==> src/rtl/rv_mc_sequencer_pkg.sv <==
// Shared encodings for the multi-cycle RV32I sequencer.
// Latency: n/a (constants only).
// Backpressure: n/a.
package rv_mc_pkg;

    typedef enum logic [2:0] {
        S_FETCH     = 3'd0,
        S_DECODE    = 3'd1,
        S_EXECUTE   = 3'd2,
        S_MEM       = 3'd3,
        S_WRITEBACK = 3'd4,
        S_TRAP      = 3'd7
    } state_t;

    localparam logic [31:0] NOP_INST         = 32'h0000_0013;
    localparam logic [31:0] DEFAULT_RESET_PC = 32'h0000_0000;

endpackage

==> src/rtl/rv_mc_sequencer_if.sv <==
// Instruction and data memory req/ready handshake bundle.
// Latency: n/a (wires only).
// Backpressure: requester holds req until the memory answers with ready.
interface rv_mc_sequencer_if #(
    parameter int INST_LENGTH = 32
);
    logic                   imem_req;
    logic                   imem_ready;
    logic [INST_LENGTH-1:0] imem_rdata;
    logic                   dmem_req;
    logic                   dmem_we;
    logic                   dmem_ready;

    modport master (
        output imem_req, dmem_req, dmem_we,
        input  imem_ready, imem_rdata, dmem_ready
    );

    modport slave (
        input  imem_req, dmem_req, dmem_we,
        output imem_ready, imem_rdata, dmem_ready
    );
endinterface

==> src/rtl/rv_mc_wait_timer.sv <==
// Memory wait counter shared by the FETCH and MEM states.
// Latency: timeout is combinational in the cycle the count would reach MEM_TIMEOUT.
// Backpressure: counts cycles with req high and ready low; MEM_TIMEOUT=0 never fires.
module rv_mc_wait_timer #(
    parameter int MEM_TIMEOUT = 16
) (
    input  logic clk,
    input  logic rst,
    input  logic req,
    input  logic ready,
    output logic timeout
);
    localparam int CW = (MEM_TIMEOUT < 2) ? 1 : $clog2(MEM_TIMEOUT + 1);

    logic [CW-1:0] cnt;
    logic          waiting;

    assign waiting = req && !ready;

    // Any cycle that is not a stalled request restarts the count, which covers
    // every entry into FETCH or MEM.
    always_ff @(posedge clk) begin
        if (rst || !waiting) begin
            cnt <= '0;
        end else if (cnt != {CW{1'b1}}) begin
            cnt <= cnt + CW'(1);
        end
    end

    generate
        if (MEM_TIMEOUT == 0) begin : g_no_timeout
            assign timeout = 1'b0;
        end else begin : g_timeout
            assign timeout = waiting && (cnt == CW'(MEM_TIMEOUT - 1));
        end
    endgenerate
endmodule

==> src/rtl/rv_mc_sequencer.sv <==
// Multi-cycle RV32I control sequencer: PC/IR owner, FETCH-DECODE-EXECUTE-MEM-WRITEBACK.
// Latency: ALU/store 4 cycles, load 5, plus one per memory wait cycle.
// Backpressure: imem/dmem req held until ready; stall beyond MEM_TIMEOUT traps. Option: RV_MC_PERF_COUNTERS_EN.
module rv_mc_sequencer
    import rv_mc_pkg::*;
#(
    parameter int                   PC_LENGTH   = 32,
    parameter int                   INST_LENGTH = 32,
    parameter logic [PC_LENGTH-1:0] RESET_PC    = PC_LENGTH'(DEFAULT_RESET_PC),
    parameter int                   MEM_TIMEOUT = 16,
    parameter int                   CNT_WIDTH   = 32
) (
    input  logic                   clk,
    input  logic                   rst,
    input  logic [PC_LENGTH-1:0]   pc_next,
    output logic [PC_LENGTH-1:0]   pc,
    output logic [INST_LENGTH-1:0] ir,
    rv_mc_sequencer_if.master      mem,
    input  logic                   dec_mem_en,
    input  logic                   dec_mem_wr,
    input  logic                   dec_reg_we,
    input  logic                   dec_illegal,
    output logic                   alu_q_we,
    output logic                   mdr_we,
    output logic                   reg_we,
    output logic                   retire,
    output logic                   trap,
    output logic [2:0]             state_o
`ifdef RV_MC_PERF_COUNTERS_EN
    ,
    output logic [CNT_WIDTH-1:0]   cycle_cnt,
    output logic [CNT_WIDTH-1:0]   instret_cnt
`endif
);
    state_t state;
    logic   in_fetch, in_mem, wait_ready, timeout;

    assign in_fetch   = (state == S_FETCH);
    assign in_mem     = (state == S_MEM);
    assign wait_ready = in_fetch ? mem.imem_ready : mem.dmem_ready;

    rv_mc_wait_timer #(.MEM_TIMEOUT(MEM_TIMEOUT)) u_wait_timer (
        .clk     (clk),
        .rst     (rst),
        .req     (in_fetch || in_mem),
        .ready   (wait_ready),
        .timeout (timeout)
    );

    // Strobes decode straight from state so zero-wait memories cost no extra cycle.
    assign mem.imem_req = !rst && in_fetch;
    assign mem.dmem_req = !rst && in_mem;
    assign mem.dmem_we  = !rst && in_mem && dec_mem_wr;
    assign alu_q_we     = !rst && (state == S_EXECUTE);
    assign mdr_we       = !rst && in_mem && mem.dmem_ready && !dec_mem_wr;
    assign reg_we       = !rst && (state == S_WRITEBACK) && dec_reg_we;
    assign retire       = !rst && ((state == S_WRITEBACK) ||
                                   (in_mem && mem.dmem_ready && dec_mem_wr));
    assign state_o      = state;

    always_ff @(posedge clk) begin
        if (rst) begin
            state <= S_FETCH;
            pc    <= RESET_PC;
            ir    <= INST_LENGTH'(NOP_INST);
            trap  <= 1'b0;
        end else begin
            case (state)
                S_FETCH: begin
                    if (mem.imem_ready) begin
                        ir    <= mem.imem_rdata;
                        state <= S_DECODE;
                    end else if (timeout) begin
                        state <= S_TRAP;
                        trap  <= 1'b1;
                    end
                end
                S_DECODE: begin
                    if (dec_illegal) begin
                        state <= S_TRAP;
                        trap  <= 1'b1;
                    end else begin
                        state <= S_EXECUTE;
                    end
                end
                S_EXECUTE: state <= dec_mem_en ? S_MEM : S_WRITEBACK;
                S_MEM: begin
                    if (mem.dmem_ready) begin
                        if (dec_mem_wr) begin
                            pc    <= pc_next;
                            state <= S_FETCH;
                        end else begin
                            state <= S_WRITEBACK;
                        end
                    end else if (timeout) begin
                        state <= S_TRAP;
                        trap  <= 1'b1;
                    end
                end
                S_WRITEBACK: begin
                    pc    <= pc_next;
                    state <= S_FETCH;
                end
                S_TRAP: state <= S_TRAP;
                default: begin
                    state <= S_TRAP;
                    trap  <= 1'b1;
                end
            endcase
        end
    end

`ifdef RV_MC_PERF_COUNTERS_EN
    always_ff @(posedge clk) begin
        if (rst) begin
            cycle_cnt   <= '0;
            instret_cnt <= '0;
        end else begin
            cycle_cnt <= cycle_cnt + CNT_WIDTH'(1);
            if (retire) begin
                instret_cnt <= instret_cnt + CNT_WIDTH'(1);
            end
        end
    end
`endif
endmodule

==> src/flat_wrapper.sv <==
// flat-port wrapper written by rule: the top's interface ports become plain ports
module rv_mc_sequencer_flat import rv_mc_pkg::*;
#(
    parameter int                   PC_LENGTH   = 32,
    parameter int                   INST_LENGTH = 32,
    parameter logic [PC_LENGTH-1:0] RESET_PC    = PC_LENGTH'(DEFAULT_RESET_PC),
    parameter int                   MEM_TIMEOUT = 16,
    parameter int                   CNT_WIDTH   = 32
)
  (clk, rst, pc_next, pc, ir, dec_mem_en, dec_mem_wr, dec_reg_we, dec_illegal, alu_q_we, mdr_we, reg_we, retire, trap, state_o, mem_imem_req, mem_dmem_req, mem_dmem_we, mem_imem_ready, mem_imem_rdata, mem_dmem_ready);
  rv_mc_sequencer_if #(.INST_LENGTH(INST_LENGTH)) mem_i ();
  input  logic clk;
  input  logic rst;
  input  logic [PC_LENGTH-1:0] pc_next;
  output logic [PC_LENGTH-1:0] pc;
  output logic [INST_LENGTH-1:0] ir;
  input  logic dec_mem_en;
  input  logic dec_mem_wr;
  input  logic dec_reg_we;
  input  logic dec_illegal;
  output logic alu_q_we;
  output logic mdr_we;
  output logic reg_we;
  output logic retire;
  output logic trap;
  output logic [2:0] state_o;
  output wire logic [$bits(mem_i.imem_req)-1:0] mem_imem_req;
  output wire logic [$bits(mem_i.dmem_req)-1:0] mem_dmem_req;
  output wire logic [$bits(mem_i.dmem_we)-1:0] mem_dmem_we;
  input wire logic [$bits(mem_i.imem_ready)-1:0] mem_imem_ready;
  input wire logic [$bits(mem_i.imem_rdata)-1:0] mem_imem_rdata;
  input wire logic [$bits(mem_i.dmem_ready)-1:0] mem_dmem_ready;
  assign mem_imem_req = mem_i.imem_req;
  assign mem_dmem_req = mem_i.dmem_req;
  assign mem_dmem_we = mem_i.dmem_we;
  assign mem_i.imem_ready = mem_imem_ready;
  assign mem_i.imem_rdata = mem_imem_rdata;
  assign mem_i.dmem_ready = mem_dmem_ready;
  rv_mc_sequencer #(.PC_LENGTH(PC_LENGTH), .INST_LENGTH(INST_LENGTH), .RESET_PC(RESET_PC), .MEM_TIMEOUT(MEM_TIMEOUT), .CNT_WIDTH(CNT_WIDTH)) u_core (.clk(clk), .rst(rst), .pc_next(pc_next), .pc(pc), .ir(ir), .mem(mem_i), .dec_mem_en(dec_mem_en), .dec_mem_wr(dec_mem_wr), .dec_reg_we(dec_reg_we), .dec_illegal(dec_illegal), .alu_q_we(alu_q_we), .mdr_we(mdr_we), .reg_we(reg_we), .retire(retire), .trap(trap), .state_o(state_o));
endmodule
==> config.mk <==
export PLATFORM = ihp-sg13g2
export DESIGN_NAME = rv_mc_sequencer_flat
export DESIGN_NICKNAME = d
export VERILOG_FILES = /design/src/rtl/rv_mc_sequencer_pkg.sv /design/src/rtl/rv_mc_sequencer_if.sv /design/src/rtl/rv_mc_wait_timer.sv /design/src/rtl/rv_mc_sequencer.sv /design/src/flat_wrapper.sv
export SDC_FILE = /design/constraint.sdc
export NUM_CORES = 1
export LEC_CHECK = 0
export BUFFER_PORTS_ARGS = -buffer_cell sg13g2_buf_4
export CAP_MARGIN = 20
export CORE_ASPECT_RATIO = 1.2
export CORE_MARGIN = 25
export CORE_UTILIZATION = 50
export CTS_CLUSTER_SIZE = 5
export DETAILED_ROUTE_END_ITERATION = 7
export PLACE_DENSITY_LB_ADDON = 0.3
export SYNTH_ARGS = -nofsm -noshare
export SYNTH_HDL_FRONTEND = slang
export SYNTH_HIERARCHICAL = 1
export SYNTH_SLANG_ARGS = --single-unit
export TNS_END_PERCENT = 5
==> constraint.sdc <==
create_clock -name clk -period 1.7 [get_ports clk]
set_input_delay 0.17 -clock clk [delete_from_list [all_inputs] [get_ports clk]]
set_output_delay 0.17 -clock clk [all_outputs]
set_load 0.1 [all_outputs]
**After elaboration in Yosys (flattened, before gate mapping)**

Index checks and enable logic that the tools add are counted.
Widths: inputs -> output; s select.

- Add/subtract/negate cells: 1
- Equality and inequality tests: 12
- Muxes and demuxes: 16
- Bitwise gates (word level): 1
- Reduce and logical (&&, ||, !) cells: 26

Operators by type and width:

| operator | count |
|---|---|
| $mux 32 | 2 |
| $pmux 32 s2 | 1 |
| $mux 3 | 6 |
| $pmux 3 s5 | 1 |
| $logic_and 1x1->1 | 13 |
| $ne 2x2->1 const B | 5 |
| $eq 3x2->1 const B | 2 |
| $eq 3x3->1 const B | 2 |
| $add 5x1->5 const B | 1 |
| $eq 5x4->1 const B | 1 |
| $mux 1 | 5 |
| $ne 5x5->1 const B | 1 |
| $logic_not 1->1 | 4 |
| $pmux 1 s4 | 1 |
| $reduce_and 4->1 | 1 |
| $eq 3x1->1 const B | 1 |
| $logic_not 3->1 | 1 |
| $logic_or 1x1->1 | 3 |
| $reduce_and 3->1 | 1 |
| $reduce_or 3->1 | 1 |
| $reduce_and 2->1 | 1 |
| $reduce_bool 2->1 | 1 |
| $not 1->1 | 1 |

- Register bits after elaboration: 73
- Bits of input ports: 72
- Output and inout port bits: 75
- Word-level logic and storage cells: 61

**Logic depth before layout (Yosys ltp)**

Gate-level depths: netlist of the first run.

- Depth after elaboration: 8
- Gate-level depth with buffers: 9
- Mapped depth without buffers: 8

**Cells and area by module**

Netlist of the first run, hierarchy kept.

Modules (own cells, without submodules):

| module | times used | cells each | area each (µm²) | sequential area each (µm²) |
|---|---|---|---|---|
| rv_mc_sequencer | 1 | 336 | 6023.8 | 3331.2 |
| rv_mc_wait_timer | 1 | 25 | 462.7 | 244.9 |

**Least setup slack after synthesis of the first run**

Ideal clock, no wire load.

- Path type: register to output
- From: reg u_core.state[0], in the netlist u_core/state_o[0]
- To: out mdr_we
- Data arrival time: 2.022 ns
- Required time: 1.530 ns
- Path slack: -0.492 ns
- Stages on the path, launching flop included: 3
- Path buffers: 0
- Path through: dfrbpq_1 -> nand3b_1 -> nor4_1

- Cells in the longest elaborated chain, start to end: 4

RTL lines:

| element | RTL line | source |
|---|---|---|
| from (decl) | rv_mc_sequencer.sv:35 | `state_t state;` |
| from (signal assigned) | rv_mc_sequencer.sv:86 | `S_EXECUTE: state <= dec_mem_en ? S_MEM : S_WRITEBACK;` |
| $eq 3x2->1 | rv_mc_sequencer.sv:39 | `assign in_mem = (state == S_MEM);` |
| $logic_and 1x1->1 (3 in series) | rv_mc_sequencer.sv:55 | `assign mdr_we = !rst && in_mem && mem.dmem_ready && !dec_mem_wr;` |
| to (decl) | flat_wrapper.sv:22 | `output logic mdr_we;` |

Every way passes these cells.

**Final worst setup path of the first run**

- From: reg u_core.state[0], in the netlist u_core/state_o[0]
- To: out retire

- Cells in the longest elaborated chain, start to end: 5
- Elaborated cells on any way between the ends: 6
- Classes of those cells: eq/ne: 2; reduce/logical: 4

RTL lines:

| element | RTL line | source |
|---|---|---|
| $eq 3x2->1 | rv_mc_sequencer.sv:39 |  |
| $logic_and 1x1->1 (2 in series) | rv_mc_sequencer.sv:58 | `(in_mem && mem.dmem_ready && dec_mem_wr));` |
| $logic_or 1x1->1 * | rv_mc_sequencer.sv:57 | `assign retire = !rst && ((state == S_WRITEBACK) \|\|` |
| $logic_and 1x1->1 * | rv_mc_sequencer.sv:57 |  |
| to (decl) | flat_wrapper.sv:24 | `output logic retire;` |

Every way passes the cells marked *; elsewhere a longest branch is shown, timed or not.

==> results.txt, run 1 <==
critical path's slowest cell: sg13g2_dfrbpq_1
fraction of layout cells with a size suffix above 1: 27.2%
top cells by area, synth: sg13g2_dfrbpq_1 (55%), sg13g2_mux2_1 (9.2%), sg13g2_nor2b_1 (9.2%), sg13g2_nand2_1 (7.7%), sg13g2_a21oi_1 (5.0%)
total track usage: 8.26%
Vert. Die Dim: 175 um
latest clock arrival within the worst-skew pair: 330 ps
cells after synthesis: 361
Inserted Clock Buffers: 17
starting density of the core: 52.0%
fraction of post-synthesis cell area in the top cell type by area: 55.1%
start of the worst register-to-register path: u_core/state_o[1]
class of the worst hold path: in2reg
P per Cell Area: 532 mW/mm^2
Synth Area per Inst: 18.0 sq um
critical path type: reg2out
first-pass GRT wire length: 24.2 mm
die outline area: 0.0269 sq mm
global-route congestion overflow total: 0
Core Footprint: 0.0125 sq mm
run status: complete, but fails checks
wire length per cell after detailed routing: 25.7 um
area leader, netlist: sg13g2_dfrbpq_1
antenna viol nets, final: 0
number of fillers in the final layout: 493
TritonCTS clock tree: built
overall via count from detail_route: 3228
post-CTS sizing: 0
max-fanout violation count: 1
Least-Margin Pin Slew: 216 ps
delay of the slowest cell on the worst path: 270 ps
# port buffers: 146
initial antenna violation count: 0
Seq/Total Area, Yosys: 55.1%
count of max-cap constraint violations: 0
failing checks: fanout limit
Critical Path, Cell by Cell: buf_1 -> nand3b_1 -> nor2_2 -> a21oi_2 -> nor2_1 -> buf_4
post-route clock skew: 5.42 ps
tapcells inserted: 0
GPL Wtd Cong: 0.595
RSZ-0062 raised after global routing: false
synthesis warning total: 5
max-slew violation total from the final report: 0
Ports: 147
CTS Buffer Depth: 2
CP Launch Point: u_core/state_o[0]
number of failing hold endpoints at the final stage: 0
hold depth: 3
sum of routed wire length over all layers: 16.4 mm
antenna diode count: 0
data arrival at the endpoint of the critical path: 1330 ps
1st-pass router iterations: 4
leakage dissipation: 251 nW
number of placement rows: 32
post-synth cell types: 30
peak ir drop on the vdd network: 0.00453 V
final setup violation count: 0
time the worst path needs with I/O delays and setup: 1500 ps
DP Wirelength: 13.2 mm
Total Power Consumption: 5.29 mW
most common cell after layout, fill and taps aside: sg13g2_buf_4
# clock sinks: 73
Slew headroom: 91.4%
largest net degree at the start of global routing: 17
die span in x: 154 um
highest clock rate: 665 MHz
Crit Path Max Fanout: 8
final cycle utilization of the critical path: 88.5%
leading register cell type out of synthesis: sg13g2_dfrbpq_1
Syn-to-layout area delta: 53.1%
Final #Nets: 707
remaining routing DRC violations: 0
number of global-route vias before repair: 3357
critical path data required time: 1530 ps
Worst setup SP type: register
Worst setup EP type: output pin
clock input transition at the sequential cells of the worst setup and hold paths: 30 ps
Worst R2R Path Depth: 9
total standard cell area after synthesis: 0.00649 sq mm
number of synthesized register bits: 73
number of DRC violations after detailed-routing iteration 0: 143
aggregate negative setup slack: 0 ps
hold path startpoint: mem_imem_rdata[19]
vias per cell: 5.04
library cell used as clock root buffer: sg13g2_buf_4
highest-count cells in the layout ignoring fill and taps: sg13g2_buf_4 (147), sg13g2_dfrbpq_1 (73), sg13g2_tiehi (73), sg13g2_nand2_1 (69), sg13g2_nor2b_1 (66)
H-Tree Depth: 4
## cells in the mapped netlist, types with 2 or more instances
cell type        count
sg13g2_nand3_1       4
sg13g2_a21oi_1      36
sg13g2_and2_1        6
sg13g2_o21ai_1       7
sg13g2_nand2_2       2
sg13g2_a21oi_2       3
sg13g2_or2_1         3
sg13g2_mux2_1       33
sg13g2_nor4_1        3
sg13g2_nand2b_1      3
sg13g2_nor2b_1      66
sg13g2_nand2_1      69
sg13g2_nor2_2        2
sg13g2_buf_8         6
sg13g2_nor2_1        6
sg13g2_a221oi_1      2
sg13g2_dfrbpq_1     73
sg13g2_buf_1        16
sg13g2_nor3_2        2
sg13g2_nand3b_1      4
sg13g2_inv_1         4
sg13g2_and4_1        2
sg13g2_tiehi         2
## worst paths after layout
check	slack (ps)	to
hold / removal	20	u_core/ir[19]
setup reg to reg	280	u_core/state_o[0]
hold reg to reg	300	u_core/ir[21]
setup / recovery	200	retire
## kinds of logic (layout without fill, tap and decap cells)
kind of cell           after synthesis  in the layout  synth area share, %
multiplexers                        33             33                 9.23
other                                2             73                0.224
flip-flops                          73             73                 55.1
AO/OA/AOI/OAI                       48             48                 7.13
XOR/XNOR                             1              1                0.224
AND/OR/NAND/NOR                    175            175                 23.3
buffers and inverters               29            237                 4.78
## flip-flops by register name (all words and copies together), names as in the netlist
name	cells
u_core/state_o	3
u_core/u_wait_timer/cnt	5
u_core/ir	32
u_core/pc	32
u_core/trap	1
## per-stage QoR
| stage | hold slack, ps | area (sq um) | worst slack (ps) | instances | util [%] |
|---|---|---|---|---|---|
| after floorplan | 276 | 7010 | -490 | 432 | - |
| after detailed placement | 293 | 9130 | 294 | 593 | 73.2 |
| after global placement | 289 | 9130 | 351 | 592 | 73.1 |
| final | 19.4 | 9930 | 195 | 640 | 79.5 |
| after global routing | 1.63 | 9930 | 39.6 | 640 | 79.5 |
| after CTS | 0.0693 | 9790 | 123 | 631 | 78.4 |
## cell type report
class | instances | area [sq um] | area share (%)
tie cells | 73 | 530 | 5.34
multi-input cells | 257 | 2600 | 26.1
repair buffers | 208 | 2770 | 27.9
clock inverters | 7 | 38.1 | 0.384
inverters | 5 | 29.0 | 0.292
flip-flops and latches | 73 | 3580 | 36.0
clock buffers | 17 | 392 | 3.95
## metal layers
| layer | vias up | wire, um | GRT usage (%) |
|---|---|---|---|
| Metal3 | 53 | 6730 | 12.2 |
| Metal5 | - | 0 | 0 |
| Metal2 | 1448 | 9290 | 21.8 |
| Metal1 | 1727 | - | - |
| Metal4 | 0 | 410 | 0.185 |
## worst max-delay path, delay by kind of cell, from the launching register on
| kind | cells | cell delay [ps] |
|---|---|---|
| compound gates | 1 | 80 |
| simple gates | 3 | 350 |
| buf+inv | 2 | 320 |
| flops | 1 | 270 |
## report_power, final
group,switching (mW),internal (mW)
clock,0.460,0.721
sequential,0.0803,2.56
combinational,0.967,0.501
total,1.51,3.78
## repair_timing
item	CTS	global route
setup buffers	0	1
hold endpoints to repair	14	8
setup endpoints to repair	0	2
hold buffers	14	8
Note: power is estimated with default switching activity, not from simulation.
==> run 2: changes to the inputs <==
CORE_UTILIZATION = 46   (was 50)
clock period = 1.3 ns   (was 1.7 ns; I/O delays follow)
==> run 2 against run 1 <==
Effect of this change: the flow still finishes with violations (fanout limit); sequential power is 30% higher; die area is 6.0% higher; routed wire length is 2.0% higher; final cell count is 4.7% higher; critical path depth is 2 higher; total power is 35% higher; flip-flop and latch count stayed put; first-iteration DRC count is 29% higher; combinational power is 38% higher; non-clock buffer count is 22 higher; largest cell class unchanged; via count is 4.6% higher; clock skew is 1.1 ps higher.
==> results.txt, run 2 (synthesized netlist as in run 1, its figures left out) <==
max-fanout violation count: 1 (unchanged)
Crit Path Max Fanout: 6 (-2)
Core Footprint: 0.0138 sq mm (+11%)
1st-pass router iterations: 4 (unchanged)
final non-filler cell area: 0.0104 sq mm (+4.7%)
failing checks: fanout limit
data arrival at the endpoint of the critical path: 1480 ps (+150 ps)
final cycle utilization of the critical path: 97.5%
fraction of layout cells with a size suffix above 1: 29.1% (+1.9 points)
r2r endpoint: u_core/state_o[2]
hold path startpoint: pc_next[17]
wire length per cell after detailed routing: 25.0 um (-2.5%)
global-route congestion overflow total: 0 (unchanged)
Ports: 147 (unchanged)
time the worst path needs with I/O delays and setup: 1270 ps
antenna viol nets, final: 0 (unchanged)
Least-Margin Pin Slew: 228 ps (+11.9 ps)
sum of Metal4 wire segment lengths after detailed routing: 574 um (+40%)
library cell used as clock root buffer: sg13g2_buf_4
flop-to-flop setup slack: 30 ps (-250 ps)
count of max-cap constraint violations: 0 (unchanged)
highest-count cells in the layout ignoring fill and taps: sg13g2_buf_4 (144), sg13g2_tiehi (73), sg13g2_dfrbpq_1 (70), sg13g2_nand2_1 (69), sg13g2_nor2b_1 (66)
critical path type: reg2reg
first-pass GRT wire length: 25.2 mm (+4.2%)
final standard cell count with taps included and fillers excluded: 670 (+4.7%)
biggest registers after layout: u_core/ir x32, u_core/pc x32, u_core/u_wait_timer/cnt x5
number of global-route vias before repair: 3510 (+4.6%)
Slew headroom: 90.9% (-0.47 points)
CTS Buffer Depth: 2 (unchanged)
max-slew violation total from the final report: 0 (unchanged)
Worst setup EP type: register
H-Tree Depth: 4 (unchanged)
Worst R2R Path Depth: 8 (-1)
number of placement rows: 34 (+6.3%)
starting density of the core: 46.9% (-5.0 points)
# clock sinks: 73 (unchanged)
hold depth: 3 (unchanged)
number of DRC violations after detailed-routing iteration 0: 185 (+29%)
Metal3 routed WL: 7.16 mm (+6.4%)
peak ir drop on the vdd network: 0.00780 V (+72%)
TritonCTS clock tree: built
final setup violation count: 0 (unchanged)
worst-case hold path end point: u_core/pc[17]
number of fillers in the final layout: 590 (+20%)
Total Power Consumption: 7.12 mW (+35%)
Worst setup SP type: register
# port buffers: 146 (unchanged)
remaining routing DRC violations: 0 (unchanged)
critical path data required time: 1520 ps (about the same)
Critical Path, Cell by Cell: buf_2 -> nor3_2 -> o21ai_1 -> nor4_2 -> or2_1 -> nand3b_1 -> and2_1 -> a21oi_1
vias per cell: 5.04 (-0.13%)
GPL Wtd Cong: 0.558 (-6.3%)
RSZ-0062 raised after global routing: true
worst hold slack across all endpoints: 46.8 ps (+27.4 ps)
worst setup slack after layout: 32.4 ps (-163 ps)
start of the worst register-to-register path: u_core/state_o[1]
P per Cell Area: 685 mW/mm^2 (+29%)
largest net degree at the start of global routing: 17 (unchanged)
die span in x: 158 um (+2.9%)
run status: complete, but fails checks
die outline area: 0.0285 sq mm (+6.0%)
Final #Nets: 729 (+3.1%)
latest clock arrival within the worst-skew pair: 340 ps (about the same)
most common cell after layout, fill and taps aside: sg13g2_buf_4
Inserted Clock Buffers: 17 (unchanged)
sum of routed wire length over all layers: 16.8 mm (+2.0%)
class of the worst hold path: in2reg
critical path's slowest cell: sg13g2_nor4_2
delay of the slowest cell on the worst path: 200 ps (-70 ps)
worst setup timing slack at the placement stage: 64.6 ps (-230 ps)
total track usage: 8.02% (-0.24 points)
Vert. Die Dim: 180 um (+3.0%)
antenna diode count: 0 (unchanged)
tapcells inserted: 0 (unchanged)
overall via count from detail_route: 3375 (+4.6%)
Placed Instances: 594 (+0.17%)
DP Wirelength: 13.1 mm (-0.67%)
WL Metal2: 9.03 mm (-2.8%)
cell area after placement: 0.00920 sq mm (+0.70%)
post-route clock skew: 6.52 ps (+1.09 ps)
fin util: 75.3% (-4.3 points)
leakage dissipation: 309 nW (+23%)
aggregate negative setup slack: 0 ps (unchanged)
area of combinational cells with multiple inputs: 0.00263 sq mm (+1.3%)
register area: 0.00358 sq mm (+0.15%)
initial antenna violation count: 0 (unchanged)
clock input transition at the sequential cells of the worst setup and hold paths: 40 ps (about the same)
number of failing hold endpoints at the final stage: 0 (unchanged)
Syn-to-layout area delta: 60.3%
highest clock rate: 789 MHz
run 2: cell count changes in the layout (fill, tap and decap cells not counted):
cell | previous run | this run
sg13g2_nor4_2 | 1 | 3
sg13g2_dfrbpq_2 | 0 | 3
sg13g2_buf_2 | 0 | 9
sg13g2_dfrbpq_1 | 73 | 70
sg13g2_buf_1 | 40 | 47
sg13g2_and2_1 | 6 | 4
sg13g2_and2_2 | 0 | 2
sg13g2_nor2_2 | 2 | 4
sg13g2_dlygate4sd3_1 | 22 | 33
sg13g2_buf_8 | 16 | 21
sg13g2_buf_16 | 0 | 1
sg13g2_nor4_1 | 2 | 0
sg13g2_nor2_1 | 6 | 4
sg13g2_buf_4 | 147 | 144
run 2: worst max-delay path by stage:
stage	start	endpoint	slack (ps)	cells past startpoint
floorplan	u_core/state_o[0]	mem_dmem_we	-170	3
global placement	u_core/state_o[0]	u_core/state_o[2]	110	8
detailed placement	u_core/state_o[0]	u_core/state_o[2]	60	8
CTS	u_core/state_o[1]	u_core/state_o[2]	3	9
global route	u_core/state_o[1]	u_core/state_o[1]	-60	7
finish	u_core/state_o[1]	u_core/state_o[2]	30	8
run 2: layout make-up:
type | instances | share of cell area (%)
clock buffer | 25 | 4.33
clock inverter | 7 | 0.366
inverter | 5 | 0.279
multi-input combinational | 257 | 25.3
sequential | 73 | 34.4
tie | 73 | 5.09
timing repair buffer | 230 | 30.2
run 2: repair_timing:
action	CTS	global route
setup buffers	2	9
hold buffers	32	1
endpoints found under the hold margin	32	1
gates resized for setup	8	8
pin swaps	1	5
endpoints found under the setup margin	5	42
run 2: per-layer routing:
metal | global-route usage [%] | vias up | share of wire [%]
Metal1 | - | 1785 | -
Metal2 | 20.9 | 1491 | 54
Metal3 | 12.1 | 99 | 43
Metal4 | 0.0932 | 0 | 3.4
Metal5 | 0 | - | 0
run 2: critical path, delay by kind of cell, from the launching register on:
kind,cells,cell delay [ps]
flops,1,190
compound gates,2,180
buf+inv,1,100
simple gates,5,680
run 2: power by group:
group | switching [mW] | internal [mW] | total, mW
clock network | 0.641 | 1.01 | 1.65
registers | 0.0978 | 3.35 | 3.44
logic | 1.29 | 0.732 | 2.03
total | 2.03 | 5.09 | 7.12
==> run 3: changes to the inputs <==
clock period = 1.15 ns   (was 1.3 ns; I/O delays follow)
==> run 3 against run 2 <==
Effect of this change: the flow finishes with violations (fanout limit, setup timing); critical path depth increased by 1; die area unchanged; clock power increased by 13%; total power increased by 15%; maximum frequency grew 0.66%; worst hold slack got worse by 5.8 ps; clock skew shrank 2.0 ps; clock-buffer cell count stayed put; register-to-register slack got worse by 140 ps; via count shrank 2.3%.
==> results.txt, run 3 (synthesized netlist as in run 1, its figures left out) <==
# port buffers: 146 (unchanged)
Worst setup SP type: register
Syn-to-layout area delta: 63.2%
P per Cell Area: 773 mW/mm^2 (+13%)
overall via count from detail_route: 3296 (-2.3%)
Sequential Power Share: 47.5% (-0.8 points)
internal power contribution: 5.86 mW (+15%)
most common cell after layout, fill and taps aside: sg13g2_buf_4
Ports: 147 (unchanged)
highest clock rate: 794 MHz (+0.66%)
Core Footprint: 0.0138 sq mm (unchanged)
GPL Wtd Cong: 0.542 (-2.8%)
remaining routing DRC violations: 0 (unchanged)
tapcells inserted: 0 (unchanged)
Worst setup EP type: register
critical path data required time: 1350 ps (-170 ps)
critical path type: reg2reg
number of placement rows: 34 (unchanged)
biggest registers after layout: u_core/ir x32, u_core/pc x32, u_core/u_wait_timer/cnt x5
fraction of layout cells with a size suffix above 1: 31.6% (+2.5 points)
starting density of the core: 46.9% (unchanged)
DP Wirelength: 12.8 mm (-2.1%)
total track usage: 7.89% (-0.13 points)
peak ir drop on the vdd network: 0.0103 V (+33%)
worst hold slack across all endpoints: 41.0 ps (-5.80 ps)
wire length per cell after detailed routing: 24.7 um (-1.2%)
worst setup timing slack at the placement stage: -76.8 ps (-141 ps)
max-fanout violation count: 1 (unchanged)
Inserted Clock Buffers: 17 (unchanged)
Least-Margin Pin Slew: 196 ps (-31.7 ps)
number of failing hold endpoints at the final stage: 0 (unchanged)
final standard cell count with taps included and fillers excluded: 670 (unchanged)
global-route congestion overflow total: 0 (unchanged)
sum of routed wire length over all layers: 16.6 mm (-1.2%)
highest-count cells in the layout ignoring fill and taps: sg13g2_buf_4 (143), sg13g2_tiehi (73), sg13g2_dfrbpq_1 (70), sg13g2_nand2_1 (68), sg13g2_nor2b_1 (66)
max-slew violation total from the final report: 0 (unchanged)
worst setup slack after layout: -109 ps (-142 ps)
Placed Instances: 598 (+0.67%)
net switching component of the power: 2.32 mW (+14%)
Switching Fraction: 28.4% (-0.11 points)
Slew headroom: 92.2% (+1.3 points)
proportion of power drawn by the clock network: 22.8% (-0.4 points)
TritonCTS clock tree: built
initial antenna violation count: 0 (unchanged)
CTS Buffer Depth: 2 (unchanged)
fin util: 76.6% (+1.4 points)
antenna diode count: 0 (unchanged)
first-pass GRT wire length: 25.2 mm (-0.26%)
Vert. Die Dim: 180 um (unchanged)
logic gate share of total power: 29.7% (+1.3 points)
clock input transition at the sequential cells of the worst setup and hold paths: 30 ps (about the same)
time the worst path needs with I/O delays and setup: 1260 ps (-8.34 ps)
data arrival at the endpoint of the critical path: 1460 ps (-20 ps)
failing checks: fanout limit, setup timing
leakage dissipation: 305 nW (-1.2%)
# clock sinks: 73 (unchanged)
die outline area: 0.0285 sq mm (unchanged)
final cycle utilization of the critical path: 109% (+12 points)
1st-pass router iterations: 4 (unchanged)
Final #Nets: 729 (unchanged)
die span in x: 158 um (unchanged)
library cell used as clock root buffer: sg13g2_buf_4
largest net degree at the start of global routing: 17 (unchanged)
latest clock arrival within the worst-skew pair: 330 ps (about the same)
class of the worst hold path: in2reg
Crit Path Max Fanout: 4 (-2)
count of max-cap constraint violations: 0 (unchanged)
number of DRC violations after detailed-routing iteration 0: 111 (-40%)
post-route clock skew: 4.47 ps (-2.05 ps)
vias per cell: 4.92 (-2.3%)
H-Tree Depth: 4 (unchanged)
final setup violation count: 10 (+10)
run status: complete, but fails checks
antenna viol nets, final: 0 (unchanged)
RSZ-0062 raised after global routing: true
number of global-route vias before repair: 3459 (-1.5%)
[run 3: changes by cell type in the layout (fill, tap and decap cells not counted), moves of 2 or more]
cell / before / now
sg13g2_buf_2: 9 / 11
sg13g2_buf_8: 21 / 31
sg13g2_buf_1: 47 / 36
sg13g2_a21oi_1: 36 / 32
sg13g2_a21oi_2: 3 / 7
[run 3: layout make-up]
cell class	count	area (sq um)
Multi-Input combinational cell	257	2660
Clock buffer	25	450
Fill cell	563	3230
Inverter	5	29.0
Clock inverter	7	38.1
Timing Repair Buffer	230	3300
Sequential cell	73	3580
Tie cell	73	530
[run 3: final timing paths]
| check | end | cells after the start | start | slack [ps] |
|---|---|---|---|---|
| worst max-delay path | u_core/state_o[2] | 9 | u_core/state_o[0] | -110 |
| worst min-delay path | u_core/pc[17] | 3 | pc_next[17] | 40 |
| worst max register to register | u_core/state_o[2] | 9 | u_core/state_o[0] | -110 |
| worst min register to register | u_core/ir[21] | 2 | u_core/ir[21] | 300 |
[run 3: worst max-delay path, cell delays in order, from the launching register on]
cell,delay [ps]
sg13g2_dfrbpq_2,210
sg13g2_buf_2,90
sg13g2_or2_1,120
sg13g2_a21oi_2,80
sg13g2_inv_2,40
sg13g2_nor4_2,200
sg13g2_or2_1,140
sg13g2_nand3b_1,90
sg13g2_and2_1,100
sg13g2_a21oi_2,60
[run 3: per-stage QoR]
step | instance area, sq um | setup TNS (ps) | power (mW)
2_1_floorplan | 7050 | -2570 | 5.47
3_3_place_gp | 9320 | 0 | 6.12
3_5_place_dp | 9320 | -76.8 | 6.15
4_1_cts | 10500 | -638 | 8.15
5_1_grt | 10600 | -1460 | 8.47
6_report | 10600 | -675 | 8.18
[run 3: repair_timing]
action / in CTS / in global routing
resized for setup: 14 / 16
setup endpoints to repair: 8 / 63
hold buffers: 33 / 0
hold endpoints to repair: 33 / 0
pin swaps: 6 / 4
setup buffers: 4 / 3
[run 3: per-layer routing]
layer | vias to the layer above | global-route usage, % | wire, um
Metal5 | - | 0 | 0
Metal4 | 0 | 0.0311 | 211
Metal1 | 1778 | - | -
Metal3 | 43 | 11.7 | 7060
Metal2 | 1475 | 20.9 | 9300
[run 3: power groups by stage]
stage          combinational (mW)  clock, mW  sequential (mW)
4_1_cts                      2.36       1.91             3.88
6_report                     2.43       1.86             3.89
2_1_floorplan               0.727          0             4.74
3_3_place_gp                 2.21          0             3.91
5_1_grt                      2.55       2.02             3.90
3_5_place_dp                 2.23          0             3.92
